`src/rtl/fft_sequencer.sv`:
```
// ---------------------------------------------------------------------------
// fft_sequencer
//
// Control sequencer for a pipelined radix-2 FFT made of LOG2N stages that
// share one advance strobe. It accepts input samples with valid/ready
// handshaking and drives each stage's ctrl bit and twiddle address from a
// common tick counter. It also produces the output-side valid, last and
// bin-index markers. A flush request drains the pipeline at the next frame
// boundary and then returns the sequencer to IDLE.
//
// Parameters
//   FFT_N   transform length (power of two, 4..32768)
//   LOG2N   log2(FFT_N), number of stages sequenced
//   BF_LAT  butterfly register latency per stage, in cycles
//
// Ports
//   clk        system clock, rising edge
//   rst_n      asynchronous active-low reset
//   in_valid   input sample present this cycle
//   in_ready   sequencer accepts a sample this cycle (low while draining)
//   flush      single-cycle request to drain after the current frame
//   enable     common advance strobe to every stage
//   ctrl_bus   bit k -> ctrl input of stage k (registered)
//   addr_bus   [16k+15:16k] -> twiddle address of stage k (registered)
//   out_valid  last-stage output is a valid bin (registered)
//   out_last   last bin of an output frame (registered)
//   out_index  bin index of the current output (registered)
//
// Build option
//   FFT_SEQ_BITREV_EN  when defined, out_index is the bit-reversed output
//                      counter, which is the true frequency bin. Otherwise
//                      out_index is the natural arrival order.
// ---------------------------------------------------------------------------
module fft_sequencer #(
    parameter int FFT_N  = 1024,
    parameter int LOG2N  = 10,
    parameter int BF_LAT = 1
) (
    input  logic                clk,
    input  logic                rst_n,
    input  logic                in_valid,
    output logic                in_ready,
    input  logic                flush,
    output logic                enable,
    output logic [LOG2N-1:0]    ctrl_bus,
    output logic [16*LOG2N-1:0] addr_bus,
    output logic                out_valid,
    output logic                out_last,
    output logic [LOG2N-1:0]    out_index
);

    // Ticks from the first sample until the first bin appears at the last stage.
    localparam int LAT = FFT_N - 1 + LOG2N * BF_LAT;
    localparam logic [LOG2N-1:0] LAST_IDX = LOG2N'(FFT_N - 1);

    // Tick at which stage k sees its first valid data.
    function automatic int stage_offset(input int k);
        int s;
        s = 0;
        for (int j = 0; j < k; j++) begin
            s = s + (FFT_N >> (j + 1)) + BF_LAT;
        end
        return s;
    endfunction

    typedef enum logic [1:0] {IDLE, FILL, RUN, DRAIN} state_t;

    state_t           r_state;
    state_t           w_state_next;
    logic [15:0]      r_t;
    logic [31:0]      r_fill;        // saturates at LAT
    logic [31:0]      r_pend;        // samples accepted but not yet output
    logic [LOG2N-1:0] r_o;
    logic [LOG2N-1:0] r_in_cnt;
    logic             r_flush_pend;

    logic             w_accept;
    logic             w_fire;
    logic             w_frame_end;
    logic             w_flush_req;
    logic             w_drain_done;
    logic [LOG2N-1:0] w_ctrl;
    logic [LOG2N-1:0] w_index;
    logic [16*LOG2N-1:0] w_addr;

    assign in_ready = (r_state != DRAIN);
    assign w_accept = in_valid && in_ready;
    // Gating with rst_n keeps the strobe low while reset is held, even in IDLE.
    assign enable   = rst_n && ((r_state == DRAIN) || w_accept);

    assign w_fire       = enable && (r_fill >= 32'(LAT));
    assign w_frame_end  = w_accept && (r_in_cnt == LAST_IDX);
    assign w_flush_req  = ((r_state == FILL) || (r_state == RUN)) && (flush || r_flush_pend);
    // Inputs stop on a frame boundary, so the last pending output is an out_last.
    assign w_drain_done = (r_state == DRAIN) && w_fire && (r_pend == 32'd1);

    // -----------------------------------------------------------------------
    // Per-stage ctrl / twiddle address. Gating on r_fill instead of r_t
    // keeps a stage active after the 16-bit tick counter wraps.
    // -----------------------------------------------------------------------
    genvar gi;
    generate
        for (gi = 0; gi < LOG2N; gi++) begin : g_stage
            localparam int D_K = FFT_N >> (gi + 1);
            localparam int O_K = stage_offset(gi);
            logic [15:0] w_tk;
            logic        w_act;
            assign w_tk  = r_t - 16'(O_K);
            assign w_act = (r_fill >= 32'(O_K));
            assign w_ctrl[gi] = w_act && w_tk[LOG2N-1-gi];
            assign w_addr[16*gi +: 16] = w_act ? ((w_tk & 16'(D_K - 1)) << gi) : 16'd0;
        end
    endgenerate

`ifdef FFT_SEQ_BITREV_EN
    generate
        for (gi = 0; gi < LOG2N; gi++) begin : g_bitrev
            assign w_index[gi] = r_o[LOG2N-1-gi];
        end
    endgenerate
`else
    assign w_index = r_o;
`endif

    // -----------------------------------------------------------------------
    // Next-state logic
    // -----------------------------------------------------------------------
    always_comb begin
        w_state_next = r_state;
        case (r_state)
            IDLE: begin
                if (w_accept) begin
                    w_state_next = FILL;
                end
            end
            FILL: begin
                if (w_frame_end && w_flush_req) begin
                    w_state_next = DRAIN;
                end else if (enable && (r_fill + 32'd1 >= 32'(LAT))) begin
                    w_state_next = RUN;
                end
            end
            RUN: begin
                if (w_frame_end && w_flush_req) begin
                    w_state_next = DRAIN;
                end
            end
            DRAIN: begin
                if (w_drain_done) begin
                    w_state_next = IDLE;
                end
            end
            default: w_state_next = IDLE;
        endcase
    end

    // -----------------------------------------------------------------------
    // State and counters
    // -----------------------------------------------------------------------
    always_ff @(posedge clk or negedge rst_n) begin
        if (!rst_n) begin
            r_state      <= IDLE;
            r_t          <= '0;
            r_fill       <= '0;
            r_pend       <= '0;
            r_o          <= '0;
            r_in_cnt     <= '0;
            r_flush_pend <= 1'b0;
        end else begin
            r_state <= w_state_next;

            // A latched flush is consumed on entry to DRAIN; flush outside
            // FILL/RUN is ignored.
            if (w_state_next == DRAIN) begin
                r_flush_pend <= 1'b0;
            end else if (flush && ((r_state == FILL) || (r_state == RUN))) begin
                r_flush_pend <= 1'b1;
            end

            if (w_drain_done) begin
                r_t      <= '0;
                r_fill   <= '0;
                r_pend   <= '0;
                r_o      <= '0;
                r_in_cnt <= '0;
            end else if (enable) begin
                r_t <= r_t + 16'd1;
                if (r_fill < 32'(LAT)) begin
                    r_fill <= r_fill + 32'd1;
                end
                if (w_fire) begin
                    r_o <= r_o + 1'b1;
                end
                if (w_accept) begin
                    r_in_cnt <= r_in_cnt + 1'b1;
                end
                case ({w_accept, w_fire})
                    2'b10:   r_pend <= r_pend + 32'd1;
                    2'b01:   r_pend <= r_pend - 32'd1;
                    default: r_pend <= r_pend;
                endcase
            end
        end
    end

    // -----------------------------------------------------------------------
    // Registered stage controls and output markers; they hold while enable is low.
    // -----------------------------------------------------------------------
    always_ff @(posedge clk or negedge rst_n) begin
        if (!rst_n) begin
            ctrl_bus  <= '0;
            addr_bus  <= '0;
            out_valid <= 1'b0;
            out_last  <= 1'b0;
            out_index <= '0;
        end else if (enable) begin
            ctrl_bus  <= w_ctrl;
            addr_bus  <= w_addr;
            out_valid <= w_fire;
            out_last  <= w_fire && (r_o == LAST_IDX);
            out_index <= w_index;
        end
    end

endmodule

```
`config.mk`:
```
export PLATFORM = ihp-sg13g2
export DESIGN_NAME = fft_sequencer
export DESIGN_NICKNAME = d
export VERILOG_FILES = /design/src/rtl/fft_sequencer.sv
export SDC_FILE = /design/constraint.sdc
export NUM_CORES = 1
export LEC_CHECK = 0
export BUFFER_PORTS_ARGS = -buffer_cell sg13g2_buf_4
export CORE_MARGIN = 20
export CORE_UTILIZATION = 35
export CTS_CLUSTER_DIAMETER = 80
export DETAILED_ROUTE_END_ITERATION = 8
export HOLD_SLACK_MARGIN = 0.06
export PLACE_DENSITY_LB_ADDON = 0.05
export SKIP_CTS_REPAIR_TIMING = 1
export SYNTH_ARGS = -nofsm -noshare
export SYNTH_HDL_FRONTEND = slang
export SYNTH_SLANG_ARGS = --single-unit
```
`constraint.sdc`:
```
create_clock -name clk -period 2.26 [get_ports clk]
set_input_delay 0.452 -clock clk [delete_from_list [all_inputs] [get_ports clk]]
set_output_delay 0.452 -clock clk [all_outputs]
set_load 0.02 [all_outputs]
```
==> impl_metrics.ini, run 1 <==
[outcome]
outcome = complete, but fails checks
violations = fanout limit

[setup_path]
start_kind = flip-flop
crit_type = reg2out
regToRegStartpoint = r_fill[19]
crit_buf_inv = 3
worstPathMaxFanout = 8
slowest_delay_ps = 320
cp.required_ps = 1810
cp_top_family = buffers and inverters
timing.rr.end = r_fill[14]
worst_r2r_path_depth = 8
crit_slowest_cell = o21ai_1
critical_path_arrival_ps = 1570
path_cells = and2_1 -> o21ai_1 -> inv_1 -> buf_1 -> buf_4
end_kind = output pin
reg2reg_slack_ps = 370

[sta]
setup_viol_count_final = 0
drv_fanout = 1
tightest_slew_ps = 360
slew_violations = 0
fin_crit_sh_pct = 89.4
finalSetupTns_ps = 0
final_hold_viol_count = 0
slew_headroom_pct = 85.6
rsz0062_at_grt = no
min_period_ps = 2020
skew_ps = 8.65
fmax_mhz = 495
timing.final.ws_setup_ps = 239

[yosys]
avgSynthCellArea_um2 = 16.6
synth_seq_area_share_pct = 51.2
yosysUniqueCellTypes = 35
yosys_register_bits = 164
synthCells = 948
ys_warn_count = 1
syn_area_mm2 = 0.0157

[worst_hold_path]
min_to = r_pend[31]
hold_depth = 1
hold_path.class = reg2reg
hold_start = r_pend[31]

[final_layout]
antenna_cells = 0
fillers = 2694
utilization_pct = 41.8
drive_gt1_share_pct = 12.7
nNetsFinal = 1089
multi_input_area_mm2 = 0.00618
area_growth_pct = 16.8
regArea_mm2 = 0.00803

[drt]
vias = 6324
avgViaCountPerCell = 5.82
drcViolationCount = 0
dr.pass1.iters = 4
avgRoutedWirePerCell_um = 29.2
drt_iter0_drc = 203
wirelength_um = 31700
ant_nets = 0

[placement]
place_ws_ps = 340
detailed_place_hpwl_um = 24700
portBuffers = 72
gp_congestion = 0.567

[cts]
clock_sinks = 164
cts_root_buf = buf_8
htreeDepth = 5
cts_buffers = 49
clk_pin_slew_ps = 30
cts_tree = built
clockBufferDepth = 3
clk-insertion-delay-late_ps = 370

[global_routing]
overflow = 0
grt_start_max_net_pins = 17
antenna_found_initial = 0
top_usage_layer = Metal2
grt_use_metal4_pct = 0.145
grt_pass1_vias = 6994
grt_usage_pct = 6.67
metal2_usage_pct = 14.9
grt_pass1_wl_um = 48700
use_metal3_pct = 11.9

[pwr]
fin_total_pwr_mw = 8.36
p_leak_nw = 1700
ir_drop_mv = 5.08
powerDensity_mw_per_mm2 = 456

[job]
maxCapViolations = 0

[floorplan]
dieArea_mm2 = 0.0634
rows = 55
io_pins = 188
dieWidth_um = 252
nWellTaps = 0
core_mm2 = 0.0439
start_util_pct = 35.8
fp.dieH_um = 252
[state kept, by name, summed over array words and instances (netlist names), 10 cells and up]
| name | count |
|---|---|
| addr_bus | 45 |
| ctrl_bus | 10 |
| out_index | 10 |
| r_fill | 32 |
| r_in_cnt | 10 |
| r_o | 10 |
| r_pend | 32 |
| r_t | 10 |
[per-stage QoR]
stage	std cells	hold slack (ps)	instance area, um^2
2_1_floorplan	1062	257	16500
3_3_place_gp	1034	273	16800
3_5_place_dp	1034	272	16800
4_1_cts	1087	280	18300
5_1_grt	1087	299	18300
6_report	1087	283	18300
[cell families (layout without fill, tap and decap cells)]
logic type | count (synthesis) | count (layout) | share of synthesized area [%]
and+or+nand+nor | 352 | 352 | 20.7
buffers and inverters | 200 | 225 | 9.44
DFF | 164 | 164 | 51.2
AOI/OAI and AO/OA | 126 | 126 | 8.32
xor gates and xnor gates | 84 | 84 | 7.77
muxes | 21 | 21 | 2.55
other | 1 | 115 | 0.0462
[cell usage in the layout (no fill, tap or decap), types with 43 or more instances in the layout]
cell type  count
o21ai_1       56
buf_4         72
and2_1        43
nor3_1        46
nor2_1        70
tielo        115
buf_1         77
nand2_1       71
dfrbpq_1     164
xnor2_1       51
[layout make-up]
| type | instances | share of cell area [%] |
|---|---|---|
| Clock buffer | 49 | 8.20 |
| Timing Repair Buffer | 151 | 9.00 |
| Multi-Input combinational cell | 583 | 33.7 |
| Sequential cell | 164 | 43.8 |
| Clock inverter | 4 | 0.119 |
| Inverter | 21 | 0.623 |
| Tie cell | 115 | 4.55 |
[worst max path at each step]
| stage | startpoint | endpoint | cells after the start |
|---|---|---|---|
| global route | r_state[1] | enable | 5 |
| floorplan | in_valid | r_t[9] | 8 |
| finish | r_state[1] | enable | 5 |
| CTS | r_state[1] | enable | 5 |
| detailed placement | r_fill[27] | r_fill[18] | 8 |
| global placement | r_fill[27] | r_fill[14] | 8 |
[worst register-to-register path, stage delays in order, from the launching register on]
cell and delay, ps:
dfrbpq_1 200, nor4_2 140, nand3_1 220, nor4_2 370
buf_1 200, nand2_2 130, a21oi_2 190, buf_1 200
and2_1 120
[metal layers]
layer / vias to the layer above / part of all wire [%] / routed length (um)
Metal4: 0 / 0.65 / 207
Metal3: 33 / 49 / 15500
Metal5: - / 0 / 0
Metal1: 3349 / - / -
Metal2: 2942 / 50 / 16000
[report_power, final]
part | switching (mW) | internal (mW)
registers | 0.174 | 4.21
logic | 0.562 | 0.357
clock network | 0.963 | 2.10
[cells in the mapped netlist]
library cell	instances	share of area [%]
buf_1	164	7.6
dfrbpq_1	164	51
nand2_1	71	3.3
nor2_1	70	3.2
o21ai_1	56	3.2
xnor2_1	51	4.7
nor3_1	46	2.7
and2_1	43	2.5
a21o_1	33	2.7
xor2_1	33	3.1
inv_1	21	0.73
mux2_1	20	2.3
a21oi_1	19	1.1
nand3_1	19	1.1
nand4_1	16	1.1
a22oi_1	15	1.0
and3_1	15	1.2
nor4_1	15	1.0
nor2b_1	13	0.75
and4_1	9	0.83
buf_2	9	0.52
nor4_2	6	0.83
buf_4	5	0.46
nand2b_1	5	0.29
nand3b_1	5	0.40
or2_1	5	0.29
or3_1	4	0.32
or4_1	4	0.37
a21oi_2	3	0.28
nand2_2	2	0.14
nor2_2	2	0.14
nor3_2	2	0.21
buf_8	1	0.15
mux4_1	1	0.24
tielo	1	0.046
(Power assumes the default switching activity.)
==> run 2: changes to the inputs <==
--- a/config.mk
+++ b/config.mk
@@ -7,7 +7,7 @@
 export LEC_CHECK = 0
 export BUFFER_PORTS_ARGS = -buffer_cell sg13g2_buf_4
 export CORE_MARGIN = 20
-export CORE_UTILIZATION = 35
+export CORE_UTILIZATION = 60
 export CTS_CLUSTER_DIAMETER = 80
 export DETAILED_ROUTE_END_ITERATION = 8
 export HOLD_SLACK_MARGIN = 0.06
==> run 2 against run 1 <==
Clock power fell by 1%. Largest power group unchanged. Power fell by 0.34%. Fmax rose by 6.2%. Count of clock-buffer cells in the layout did not move. First-iteration DRC count rose by 14%. Combinational power barely moved. Critical endpoint unchanged. The run still ends with fanout limit unresolved.
==> impl_metrics.ini, run 2 (same netlist as run 1, synthesis figures left out) <==
[setup_path]
end_kind = output pin
path_cells = and2_1 -> o21ai_1 -> inv_1 -> buf_4
critical_path_arrival_ps = 1450
crit_slowest_cell = o21ai_1
worst_r2r_path_depth = 7
slowest_delay_ps = 310
crit_type = reg2out
cp.required_ps = 1810
worstPathMaxFanout = 8
start_kind = flip-flop

[sta]
slew_violations = 0
min_period_ps = 1900
fin_crit_sh_pct = 84.2
final_hold_viol_count = 0
finalSetupTns_ps = 0
skew_ps = 27.7
setup_viol_count_final = 0
fmax_mhz = 525
slew_headroom_pct = 79.8
rsz0062_at_grt = no
tightest_slew_ps = 506
drv_fanout = 1
timing.final.ws_setup_ps = 357

[cts]
cts_tree = built
cts_buffers = 49
clk_pin_slew_ps = 30
htreeDepth = 5
clock_sinks = 164
cts_root_buf = buf_8
clockBufferDepth = 3
clk-insertion-delay-late_ps = 380

[pwr]
p_leak_nw = 588
seqPwrFrac_pct = 52.6
pwr-share-comb_pct = 11.0
powerDensity_mw_per_mm2 = 457
power_switching_share_pct = 20.1
p_sw_mw = 1.67
clockPowerShare_pct = 36.4
ir_drop_mv = 51.7
power.internal_mw = 6.66

[global_routing]
grt_pass1_wl_um = 46800
grt_start_max_net_pins = 17
grt_usage_pct = 9.68
antenna_found_initial = 0
grt_pass1_vias = 6804
overflow = 0

[placement]
portBuffers = 72
place_area_mm2 = 0.0167
detailed_place_hpwl_um = 23400
gp_congestion = 0.630
place_ws_ps = 390

[worst_hold_path]
hold_path.class = in2async

[drt]
drt_iter0_drc = 232
wirelength_um = 29600
avgRoutedWirePerCell_um = 27.4
avgViaCountPerCell = 6.03
vias = 6516
ant_nets = 0
drcViolationCount = 0
dr.pass1.iters = 4

[outcome]
violations = fanout limit
outcome = complete, but fails checks

[floorplan]
io_pins = 188
dieWidth_um = 202
start_util_pct = 61.3
nWellTaps = 0
rows = 42
dieArea_mm2 = 0.0407
core_mm2 = 0.0256
fp.dieH_um = 202

[final_layout]
final_cell_mix = 164 x dfrbpq_1, 115 x tielo, 72 x buf_4, 71 x nand2_1
nNetsFinal = 1082
fillers = 1139
final_common_cell = dfrbpq_1
reg.largest.list = addr_bus: 45 flops, r_fill: 32 flops, r_pend: 32 flops
antenna_cells = 0
largest_reg_flops = 45
top_register = addr_bus
drive_gt1_share_pct = 12.8
design_area_mm2 = 0.0183
utilization_pct = 71.3
area_growth_pct = 16.3

[job]
maxCapViolations = 0
[run 2: cell types whose count changed in the layout (fill, tap and decap cells not counted)]
cell,delta
buf_2,+2
buf_1,-7
buf_8,-2
[run 2: per-stage QoR]
stage | cells | hold WS [ps] | power, mW
after floorplan | 1062 | 257 | 5.10
after global placement | 1027 | 272 | 5.28
after detailed placement | 1027 | 278 | 5.31
after CTS | 1080 | 267 | 8.35
after global routing | 1080 | 253 | 8.63
final | 1080 | 277 | 8.34
[run 2: power by group through the flow]
| stage | Clock, mW | Sequential, mW | Combinational [mW] |
|---|---|---|---|
| after CTS | 3.07 | 4.38 | 0.902 |
| after floorplan | 0 | 4.32 | 0.772 |
| after detailed placement | 0 | 4.41 | 0.894 |
| final | 3.03 | 4.38 | 0.920 |
| after global placement | 0 | 4.40 | 0.872 |
| after global routing | 3.21 | 4.41 | 1.01 |
[run 2: cell type report]
cell class	count	area, um^2	area share, %
clock buffers	49	1500	8.24
multi-input cells	583	6180	33.8
repair buffers	144	1570	8.61
flip-flops and latches	164	8030	44.0
inverters	21	114	0.626
clock inverters	4	21.8	0.119
tie cells	115	835	4.57
[run 2: layer usage]
metal   part of all wire [%]  vias to the layer above  track usage (%)  wire [um]
Metal1                     -                     3342                -          -
Metal3                    47                      140             16.2      14000
Metal5                     0                        -                0          0
Metal2                    51                     3034             23.2      15000
Metal4                   2.2                        0           0.0968        641
[run 2: final timing paths]
check	startpoint	to	slack, ps
max in group asynchronous	rst_n	addr_bus[0]	800
worst max register to register	r_fill[27]	addr_bus[39]	360
min in group clk	r_pend[31]	r_pend[31]	280
worst max-delay path	r_state[1]	enable	360
worst min register to register	r_pend[31]	r_pend[31]	280
worst min-delay path	rst_n	r_in_cnt[0]	280
[run 2: critical path: cells and delay by family (launching register included)]
kind	cells	cell delay, ps
buffers and inverters	2	410
AO/OA/AOI/OAI	1	310
flip-flops	1	220
AND/OR/NAND/NOR	1	150
